[config.mk]
export PLATFORM = asap7
export DESIGN_NAME = cla_nibble_sequencer
export DESIGN_NICKNAME = d
export VERILOG_FILES = /design/src/rtl/cla_seq_pkg.sv /design/src/rtl/cla_nibble_slice.sv /design/src/rtl/cla_nibble_sequencer.sv
export SDC_FILE = /design/constraint.sdc
export NUM_CORES = 1
export LEC_CHECK = 0
export ABC_AREA = 1
export BUFFER_PORTS_ARGS = -buffer_cell BUFx2_ASAP7_75t_R
export CORE_ASPECT_RATIO = 1.1
export CORE_UTILIZATION = 52
export CORNER = WC
export CTS_CLUSTER_SIZE = 14
export DETAILED_ROUTE_END_ITERATION = 10
export PLACE_DENSITY_LB_ADDON = 0.15
export REMOVE_ABC_BUFFERS = 1
export SETUP_SLACK_MARGIN = 50.0
export SLEW_MARGIN = 0
export SYNTH_ARGS = -nofsm -noshare
export SYNTH_HDL_FRONTEND = slang
export SYNTH_SLANG_ARGS = --single-unit
[constraint.sdc]
# times in ps, capacitances in fF
create_clock -name clk -period 470 [get_ports clk]
set_input_delay 47 -clock clk [delete_from_list [all_inputs] [get_ports clk]]
set_output_delay 47 -clock clk [all_outputs]
set_load 0.5 [all_outputs]
[src/rtl/cla_seq_pkg.sv]
// Shared types and sizing helpers for the nibble-serial CLA sequencer.
package cla_seq_pkg;

  localparam int unsigned NIBBLE_W = 4;

  typedef enum logic [1:0] {
    IDLE = 2'd0,
    RUN  = 2'd1,
    DONE = 2'd2
  } seq_state_e;

  // Number of nibble passes needed for an operand of the given width.
  function automatic int unsigned nib_count(input int unsigned width);
    return width / NIBBLE_W;
  endfunction

  // Width of the nibble index counter for the given operand width.
  function automatic int unsigned idx_width(input int unsigned width);
    return (nib_count(width) > 1) ? $clog2(nib_count(width)) : 1;
  endfunction

endpackage

[src/rtl/cla_nibble_slice.sv]
// Combinational 4-bit carry-lookahead slice; also exposes the carry into bit 3
// so the controller can form signed overflow on the final pass.
module cla_nibble_slice
  import cla_seq_pkg::*;
(
  input  logic [NIBBLE_W-1:0] a,
  input  logic [NIBBLE_W-1:0] b,
  input  logic                cin,
  output logic [NIBBLE_W-1:0] sum_c,
  output logic                cout_c,
  output logic                c3_c
);

  logic [NIBBLE_W-1:0] p;
  logic [NIBBLE_W-1:0] g;
  logic [NIBBLE_W:0]   c;

  // Propagate/generate terms and flattened lookahead carries.
  always_comb begin
    p    = a ^ b;
    g    = a & b;
    c[0] = cin;
    c[1] = g[0] | (p[0] & cin);
    c[2] = g[1] | (p[1] & g[0]) | (p[1] & p[0] & cin);
    c[3] = g[2] | (p[2] & g[1]) | (p[2] & p[1] & g[0]) | (p[2] & p[1] & p[0] & cin);
    c[4] = g[3] | (p[3] & g[2]) | (p[3] & p[2] & g[1]) | (p[3] & p[2] & p[1] & g[0])
         | (p[3] & p[2] & p[1] & p[0] & cin);
  end

  assign sum_c  = p ^ c[NIBBLE_W-1:0];
  assign cout_c = c[4];
  assign c3_c   = c[3];

endmodule

[src/rtl/cla_nibble_sequencer.sv]
// Multi-cycle WIDTH-bit adder: one shared CLA nibble slice, LSB nibble first,
// carry passed between passes through a register. Optional subtract mode is
// enabled by defining CLA_SEQ_SUB_EN (adds the op_sub port).
module cla_nibble_sequencer
  import cla_seq_pkg::*;
#(
  parameter int unsigned WIDTH = 16
) (
  input  logic             clk,
  input  logic             rst_n,
  input  logic             start_valid,
  output logic             start_ready,
  input  logic [WIDTH-1:0] a,
  input  logic [WIDTH-1:0] b,
  input  logic             cin,
`ifdef CLA_SEQ_SUB_EN
  input  logic             op_sub,
`endif
  output logic             res_valid,
  input  logic             res_ready,
  output logic [WIDTH-1:0] sum,
  output logic             cout,
  output logic             ovf,
  output logic             busy
);

  localparam int unsigned NIB   = nib_count(WIDTH);
  localparam int unsigned IDX_W = idx_width(WIDTH);
  localparam logic [IDX_W-1:0] IDX_LAST = IDX_W'(NIB - 1);

  seq_state_e       state_q, state_d;
  logic [IDX_W-1:0] idx_q, idx_d;
  logic [WIDTH-1:0] a_q, a_d;
  logic [WIDTH-1:0] b_q, b_d;
  logic             carry_q, carry_d;
  logic [WIDTH-1:0] sum_d;
  logic             cout_d, ovf_d;
  logic             res_valid_d, start_ready_d, busy_d;

  logic [NIBBLE_W-1:0] a_nib, b_nib, slice_sum;
  logic                slice_co, slice_c3;
  logic [WIDTH-1:0]    nib_mask;

  // Select the active nibble of each latched operand.
  assign a_nib    = NIBBLE_W'(a_q >> (NIBBLE_W * idx_q));
  assign b_nib    = NIBBLE_W'(b_q >> (NIBBLE_W * idx_q));
  assign nib_mask = WIDTH'({NIBBLE_W{1'b1}}) << (NIBBLE_W * idx_q);

  cla_nibble_slice u_slice (
    .a      (a_nib),
    .b      (b_nib),
    .cin    (carry_q),
    .sum_c  (slice_sum),
    .cout_c (slice_co),
    .c3_c   (slice_c3)
  );

  // Next-state, datapath and output decode.
  always_comb begin
    state_d = state_q;
    idx_d   = idx_q;
    a_d     = a_q;
    b_d     = b_q;
    carry_d = carry_q;
    sum_d   = sum;
    cout_d  = cout;
    ovf_d   = ovf;

    case (state_q)
      IDLE: begin
        if (start_valid && start_ready) begin
          a_d     = a;
`ifdef CLA_SEQ_SUB_EN
          b_d     = op_sub ? ~b : b;
          carry_d = op_sub ? 1'b1 : cin;
`else
          b_d     = b;
          carry_d = cin;
`endif
          sum_d   = '0;
          idx_d   = '0;
          state_d = RUN;
        end
      end
      RUN: begin
        sum_d   = (sum & ~nib_mask) | (WIDTH'(slice_sum) << (NIBBLE_W * idx_q));
        carry_d = slice_co;
        if (idx_q == IDX_LAST) begin
          cout_d  = slice_co;
          ovf_d   = slice_c3 ^ slice_co;
          state_d = DONE;
        end else begin
          idx_d = idx_q + IDX_W'(1);
        end
      end
      DONE: begin
        if (res_valid && res_ready) state_d = IDLE;
      end
      default: state_d = IDLE;
    endcase

    res_valid_d   = (state_d == DONE);
    start_ready_d = (state_d == IDLE);
    busy_d        = (state_d != IDLE);
  end

  // State, datapath and registered outputs.
  always_ff @(posedge clk or negedge rst_n) begin
    if (!rst_n) begin
      state_q     <= IDLE;
      idx_q       <= '0;
      a_q         <= '0;
      b_q         <= '0;
      carry_q     <= 1'b0;
      sum         <= '0;
      cout        <= 1'b0;
      ovf         <= 1'b0;
      res_valid   <= 1'b0;
      start_ready <= 1'b1;
      busy        <= 1'b0;
    end else begin
      state_q     <= state_d;
      idx_q       <= idx_d;
      a_q         <= a_d;
      b_q         <= b_d;
      carry_q     <= carry_d;
      sum         <= sum_d;
      cout        <= cout_d;
      ovf         <= ovf_d;
      res_valid   <= res_valid_d;
      start_ready <= start_ready_d;
      busy        <= busy_d;
    end
  end

endmodule

* Word level (Yosys, flattened, before mapping)
Cells that the tools add are included.
Operators by class: $mul 0, bitwise gates (word level) 33, reduce and logical (&&, ||, !) cells 10, add/sub/neg operators 1, eq/ne operators 6, divide/modulo/power cells 0, shift-type cells 4, $lt $le $gt $ge 0, multiplexer cells 11
Operators with widths (count):
- one-hot mux 16 bit (2 select lines) | 1
- right shift 16 x 4 -> 4 bit | 2
- bitwise AND 1 bit | 16
- bitwise AND 16 bit | 1
- two-way mux 16 bit | 1
- inverter 16 bit | 1
- bitwise OR 16 bit | 1
- left shift 4 x 4 -> 16 bit | 1
- left shift 4 x 4 -> 16 bit (first input constant) | 1
- two-way mux 2 bit | 5
- bitwise OR 1 bit | 10
- bitwise XOR 4 bit | 2
- equality test 2 bit (second input constant) | 3
- one-hot mux 2 bit (3 select lines) | 1
- AND reduction 2 bit | 3
- bitwise AND 4 bit | 1
- logical NOT 2 bit | 2
- != test 2 bit (second input constant) | 2
- one-hot mux 2 bit (2 select lines) | 1
- nonzero test 2 bit | 2
- AND reduction 3 bit | 1
- adder 2 x 1 -> 2 bit (second input constant) | 1
- equality test 2 x 1 -> 1 bit (second input constant) | 1
- logical AND 1 bit | 2
- 3 further kinds | 3
Storage, ports and cells: word-level logic and storage cells 76, output and inout bits 21, input bits 37, memory bits (writable) 0, bits in read-only memories 0, bits in latches 0, flip-flop bits (word level) 58, memories kept 0

* Depth between registers and ports, before layout
Gate-level depths: netlist of the first run.
depth after elaboration 10, depth in mapped cells 13, depth with buffers taken out 12

* By module
From an unflattened synthesis of the first run, not the netlist that was laid out.
Second synthesis, totals: cells, all modules 373, area, all modules 51.963 um^2
Modules (own cells, without submodules):
- cla_nibble_sequencer | cells each 351, sequential area each 21.608 um^2, area an instance 49.280 um^2, times used 1
- cla_nibble_slice | cells each 22, sequential area each 0.000 um^2, area an instance 2.683 um^2, times used 1

* Worst setup path after synthesis of the first run
No wires, ideal clock.
path kind flip-flop to flip-flop, start register idx_q[0], end register sum[11], data required time 433.1 ps, cell stages (with the launch flop) 13, period minus slack after synthesis 526.6 ps, library setup time 36.9 ps, slack -56.6 ps, buffers on the path 0, arrival 489.8 ps, path through DFFASRHQNx1 > INVx3 > NOR2x2 > INVx2 > OAI21x1 > NOR2x2 > FAx1 > NAND2x1 > AOI21x1 > INVx2 > NAND2x2 > AOI21x1 > OAI21x1
Between the ends: cells in the longest elaborated chain, start to end 10, elaborated cells on any way between the ends 19, classes of those cells shift: 4; mux: 1; bitwise: 14
Ends and longest elaborated chain:
- from (decl) | line cla_nibble_sequencer.sv:32 | logic [IDX_W-1:0] idx_q, idx_d;
- from (signal assigned) | line cla_nibble_sequencer.sv:123 | idx_q <= idx_d;
- right shift 16 x 4 -> 4 bit, on equally long branches | line cla_nibble_sequencer.sv:45, cla_nibble_sequencer.sv:46
- bitwise XOR 4 bit / bitwise AND 4 bit (equally long branches) | line cla_nibble_slice.sv:20, cla_nibble_slice.sv:21
- bitwise AND 1 bit | line cla_nibble_slice.sv:25 | c[3] = g[2] | (p[2] & g[1]) | (p[2] & p[1] & g[0]) | (p[2] & p[1] & p[0] & cin);
- bitwise OR 1 bit / bitwise AND 1 bit (equally long branches) (2 in series) | line cla_nibble_slice.sv:25
- bitwise OR 1 bit | line cla_nibble_slice.sv:25
- bitwise XOR 4 bit | line cla_nibble_slice.sv:30 | assign sum_c = p ^ c[NIBBLE_W-1:0];
- left shift 4 x 4 -> 16 bit | line cla_nibble_sequencer.sv:86 | sum_d = (sum & ~nib_mask) | (WIDTH'(slice_sum) << (NIBBLE_W * idx_q));
- bitwise OR 16 bit (*) | line cla_nibble_sequencer.sv:86
- one-hot mux 16 bit (2 select lines) (*) | line cla_nibble_sequencer.sv:69 | case (state_q)
- to (signal assigned) | line cla_nibble_sequencer.sv:127 | sum <= sum_d;
- to (decl) | line cla_nibble_sequencer.sv:21 | output logic [WIDTH-1:0] sum,
Every way passes the cells marked *; elsewhere a longest branch is shown, timed or not. A chain may end at the register's enable or synchronous reset.

* Final worst setup path of the first run
start register idx_q[0], end register sum[3]
The elaborated chain is that of the path after synthesis.

==> results of run 1 <==
kinds of logic (layout without fill, tap and decap cells):
family,count (synthesis),in the layout,share of synthesized area
fa+ha+maj,1,1,0.00439
other cells,1,57,0.000942
compound gates,102,102,0.228
buf+inv,70,239,0.0860
xor+xnor,2,2,0.00722
simple gates,104,104,0.209
flops,57,57,0.465
what timing repair did:
action	4_1_cts	5_1_grt
cloned	1	0
setup buffers	8	1
hold buffers	47	21
pin swaps	19	5
resized for setup	16	2
setup endpoints to repair	19	21
hold endpoints to repair	70	21
layout make-up:
cell class                 instances  area, um2  area share
sequential                        57       21.6       0.335
multi-input combinational        209       21.2       0.328
timing repair buffer             165       12.7       0.197
inverter                          57       2.71      0.0421
tie                               57       2.49      0.0387
tap                               72       2.10      0.0326
clock buffer                      13       1.41      0.0219
clock inverter                     3      0.233     0.00362
timing repair inverter             1     0.0437    0.000678
layout by cell type (no fill, tap or decap), drive strengths merged:
cell / Yosys / routed
INV: 57 / 61
AOI22: 8 / 8
OA22: 2 / 2
TIEHI: 1 / 57
AND2: 9 / 9
OR3: 3 / 3
NAND2: 24 / 24
AND3: 5 / 5
XNOR2: 1 / 1
NOR2: 62 / 62
NAND3: 1 / 1
AO32: 3 / 3
XOR2: 1 / 1
AO21: 58 / 58
OAI21: 21 / 21
OAI22: 2 / 2
FA: 1 / 1
DFFASRHQN: 57 / 57
BUF: 13 / 178
AOI21: 8 / 8
metrics by stage:
| stage | hold slack, ps | cells |
|---|---|---|
| floorplan | 4.16 | 380 |
| global placement | 83.0 | 540 |
| detailed placement | 83.4 | 540 |
| CTS | 0.0396 | 612 |
| global route | 2.05 | 634 |
| finish | 6.64 | 634 |
sequential cells by signal, summed over array words and instances, names as in the netlist:
name and cells:
cout 1, carry_q 1, start_ready 1, a_q 16, idx_q 2, b_q 16
sum 16, ovf 1, res_valid 1, state_q 1, busy 1
power groups by stage:
| stage | sequential, mW | clock [mW] | combinational [mW] |
|---|---|---|---|
| floorplan | 0.230 | 0 | 0.389 |
| global placement | 0.227 | 0 | 0.502 |
| detailed placement | 0.227 | 0 | 0.508 |
| CTS | 0.226 | 0.0850 | 0.549 |
| global route | 0.230 | 0.0891 | 0.583 |
| finish | 0.226 | 0.0837 | 0.554 |
routing by layer:
metal  routed length, um  global-route usage  up-vias
M1                     -                   -     1452
M7                     0                   0        -
M6                     0                   0        0
M2                   333               0.189     1959
M5                    37              0.0351        0
M3                   492               0.198      170
M4                    75              0.0302       35
critical path, stage by stage (launching register included):
cell	delay (ps)
DFFASRHQNx1	121
BUFx3	52
NAND2x2	24
BUFx6f	36
OA22x2	47
NAND2x2	24
NOR2x1	22
INVx1	20
AND2x2	39
INVx1	22
NAND2x2	28
AOI21x1	20
OAI21x1	20
path summary, 6_finish.rpt:
path / start / to / slack, ps / cells after the start
max: idx_q[0]$_DFFE_PN0P_ / sum[3]$_DFFE_PN0P_ / -36 / 12
max reg2reg: idx_q[0]$_DFFE_PN0P_ / sum[3]$_DFFE_PN0P_ / -36 / 12
min reg2reg: sum[6]$_DFFE_PN0P_ / sum[6]$_DFFE_PN0P_ / 86 / 1
min in group asynchronous: rst_n / sum[4]$_DFFE_PN0P_ / 19 / 4
max in group asynchronous: rst_n / sum[14]$_DFFE_PN0P_ / 304 / 5
min: res_ready / res_valid$_DFF_PN0_ / 7 / 4
==> reports/qor.yml, run 1 <==
synthesis:
  yosys_warnings: 1
  ys_top_cells_by_count: "59 x NOR2x1, 57 x AO21x1, 57 x DFFASRHQNx1"
  synth_top_area_frac: 0.465
  synth_async_sr_flop_share: 1.00
  ys_top_cells_by_area: "DFFASRHQNx1 47%, NOR2x1 11%, AO21x1 11%, OAI21x1 5.3%, INVx1 4.6%"
  synth_top_cell_by_area: "DFFASRHQNx1"
  ys_ff_latch: 57
  yosysSeqAreaShare: 0.465
  synth_area_um2: 46.5
  avgSynthCellArea_um2: 0.138
  syn_inst: 337
  synth.most_common_cell: "NOR2x1"
  synth_flop_cell: "DFFASRHQNx1"
  synth_cell_type_count: 27
final_layout:
  syn2layout_area_growth_pct: 38.8
  post-route-util: 0.740
  fin_area_um2: 64.5
  final_layout_size_suffix_gt1_frac: 0.391
  n_antenna_cell: 0
  layout.nets: 595
  fillers: 453
timing:
  setup_slack_ps: -36.1
  rsz0062_at_grt: "true"
  finalSetupTns_ps: -417
  setup_viol: 16
  worstMarginPinSlew_ps: 158
  slew_headroom: 0.507
  period_share: 1.08
  hold_viol: 0
  fmax_mhz: 1980
  finalMaxSlewViolations: 0
  min_period_ps: 506
  skew_ps: 9.23
detailed_routing:
  drc: 0
  drt_iter0_drc: 91
  drtAntennaViolNets: 0
  wl_per_cell_um: 1.48
  finalWirelength_um: 939
  vias: 3616
  vias_per_cell: 5.70
  first_pass_iters: 2
placed_design:
  gp_congestion: 0.553
  dpl_cell_area_um2: 56.5
  numPortBuffers: 57
  dp_hpwl_um: 672
  dp_slack_ps: -39.6
power:
  clock_power_share: 0.097
  power_density_mw_per_mm2: 13400
  p_comb_frac: 0.641
  intPower_uw: 481
  vdd_drop_max_mv: 4.27
  seqPwrFrac: 0.262
  p_total_uw: 863
  p_sw_uw: 381
  p_leak_nw: 622
  p_sw_frac: 0.442
die:
  fp.dieArea_um2: 131
  die_w_um: 11.0
  io_pins: 58
  initial_core_util: 0.533
  fp-row-count: 36
  core-area_um2: 87.1
  die_h_um: 11.9
global_routing:
  grt_pass1_vias: 3474
  grt_pass1_wl_um: 1550
  track_usage: 0.0926
  grt_max_degree: 38
  overflow: 0
clocking:
  clk_pin_slew_ps: 50
  clock_latency_ps: 93
  cts_buffer_depth: 2
  h-tree-depth: 3
  clkSinkCount: 57
  root_buffer: "BUFx2"
  cts_tree: "built"
  cts_made_buffers: 9
min_path:
  min_path_type: "in2reg"
worst_setup_path:
  end_kind: "flip-flop"
  cp.arrival_ps: 568
  path_max_fanout: 8
  required_ps: 532
  setup.worst_path.start_class: "flip-flop"
  crit_type: "reg2reg"
outcome:
  violations: "setup timing"
  status: "finished with violations"
run:
  max_cap_viol_count: 0
No activity file was read; power rests on OpenSTA's default activity.
==> run 2: changes to the inputs <==
Settings changed: CELL_PAD_IN_SITES_DETAIL_PLACEMENT set to 1, CELL_PAD_IN_SITES_GLOBAL_PLACEMENT set to 1, CORE_UTILIZATION 52 to 42, CTS_BUF_LIST set to BUFx4_ASAP7_75t_R BUFx8_ASAP7_75t_R.
==> reports/qor.yml, run 2 (synthesis results as in run 1) <==
detailed_routing:
  finalWirelength_um: 968
  wl_per_cell_um: 1.59
  drc: 0
  vias_per_cell: 5.67
  drt_iter0_drc: 69
  drtAntennaViolNets: 0
  first_pass_iters: 2
  vias: 3461
final_layout:
  seq_area_um2: 21.6
  n_antenna_cell: 0
  post-route-util: 0.576
  final_layout_size_suffix_gt1_frac: 0.349
  largestRegisters: "a_q x16, b_q x16, sum x16"
  layout.nets: 565
  fillers: 845
  fin_area_um2: 62.1
  syn2layout_area_growth_pct: 33.8
  final_cell_mix: "119 x BUFx2, 58 x NOR2x1, 57 x AO21x1, 57 x DFFASRHQNx1, 57 x TIEHIx1"
  multiInputGateArea_um2: 21.0
  final_common_cell: "BUFx2"
global_routing:
  grt_pass1_vias: 3521
  grt_pass1_wl_um: 1620
  overflow: 0
  grt_max_degree: 39
  track_usage: 0.0814
die:
  initial_core_util: 0.431
  fp-row-count: 40
  die_w_um: 12.0
  core-area_um2: 108
  io_pins: 58
  fp.dieArea_um2: 157
  die_h_um: 13.0
clocking:
  cts_made_buffers: 9
  cts_tree: "built"
  clock_latency_ps: 88
  clkSinkCount: 57
  clk_pin_slew_ps: 28
  root_buffer: "BUFx4"
  h-tree-depth: 3
  cts_buffer_depth: 2
timing:
  min_period_ps: 510
  skew_ps: 5.26
  worstMarginPinSlew_ps: 174
  rsz0062_at_grt: "true"
  setup_viol: 15
  setup_slack_ps: -40.3
  finalMaxSlewViolations: 0
  slew_headroom: 0.457
  fmax_mhz: 1960
  hold_viol: 0
  period_share: 1.09
power:
  p_leak_nw: 586
  power_density_mw_per_mm2: 13900
  p_sw_uw: 374
  intPower_uw: 486
  p_sw_frac: 0.434
  clock_power_share: 0.097
  p_comb_frac: 0.641
  seqPwrFrac: 0.261
  vdd_drop_max_mv: 4.88
  p_total_uw: 861
worst_setup_path:
  setup.worst_path.start_class: "flip-flop"
  required_ps: 529
  cp-startpoint: "idx_q[0]$_DFFE_PN0P_"
  rr_worst_depth: 12
  cp_slowest_stage_delay_ps: 118
  cp_cell_sequence: "BUFx3, NOR2x1, OAI21x1, NAND2x1, AND2x2, NOR2x1, NAND2x1, AOI21x1, BUFx6f, NAND2x2, AOI21x1, OAI21x1"
  crit_type: "reg2reg"
  crit_cells: 12
  slowest_stage: "DFFASRHQNx1"
  path_max_fanout: 6
  worst-path-buf-inv: 2
  cp.arrival_ps: 569
  cp_top_family: "simple AND/OR/NAND/NOR gates"
  end_kind: "flip-flop"
  reg2reg_from: "idx_q[0]$_DFFE_PN0P_"
run:
  max_cap_viol_count: 0
placed_design:
  numPortBuffers: 57
  dp_hpwl_um: 746
  gp_congestion: 0.553
  dpl_cell_area_um2: 57.3
outcome:
  violations: "setup timing"
  status: "finished with violations"
min_path:
  min_path_type: "in2async"
run 2: layout make-up:
class,instances,area share
clock buffer,14,0.0253
inverter,57,0.0436
multi-input combinational,209,0.338
sequential,57,0.348
tap,80,0.0375
tie,57,0.0401
timing repair buffer,135,0.167
timing repair inverter,1,0.000704
run 2: timing repair:
action,CTS,global route
hold buffers,33,0
gates cloned,1,0
endpoints found under the setup margin,19,23
pin swaps,16,0
setup buffers,5,1
gates resized for setup,3,6
endpoints found under the hold margin,66,0
run 2: stage by stage:
stage,setup TNS (ps),std cells,hold WS [ps],setup slack (ps)
finish,-436,610,4.92,-40.3
global route,-801,610,3.64,-65.8
CTS,-465,609,4.08,-42.3
detailed placement,-525,556,82.7,-39.8
global placement,-347,556,82.0,-26.0
floorplan,-8467,380,4.16,-229
run 2: worst paths after layout:
| check | endpoint | slack (ps) |
|---|---|---|
| worst max-delay path | sum[3]$_DFFE_PN0P_ | -40 |
| worst min-delay path | b_q[11]$_DFFE_PN0P_ | 5 |
| worst min register to register | sum[6]$_DFFE_PN0P_ | 86 |
| worst max register to register | sum[3]$_DFFE_PN0P_ | -40 |
| max in group asynchronous | b_q[7]$_DFFE_PN0P_ | 325 |
| min in group clk | b_q[3]$_DFFE_PN0P_ | 13 |
run 2: power by group through the flow:
stage / clock (mW) / combinational (mW) / sequential (mW)
finish: 0.0838 / 0.552 / 0.225
global route: 0.0888 / 0.584 / 0.229
CTS: 0.0847 / 0.551 / 0.226
detailed placement: 0 / 0.526 / 0.227
global placement: 0 / 0.519 / 0.227
floorplan: 0 / 0.389 / 0.230
run 2: layer usage:
layer,wire (um),share of wire,GRT usage
M5,40,0.041,0.0348
M6,0,0,0
M3,506,0.52,0.174
M4,68,0.070,0.0277
M2,353,0.36,0.162
M7,0,0,0
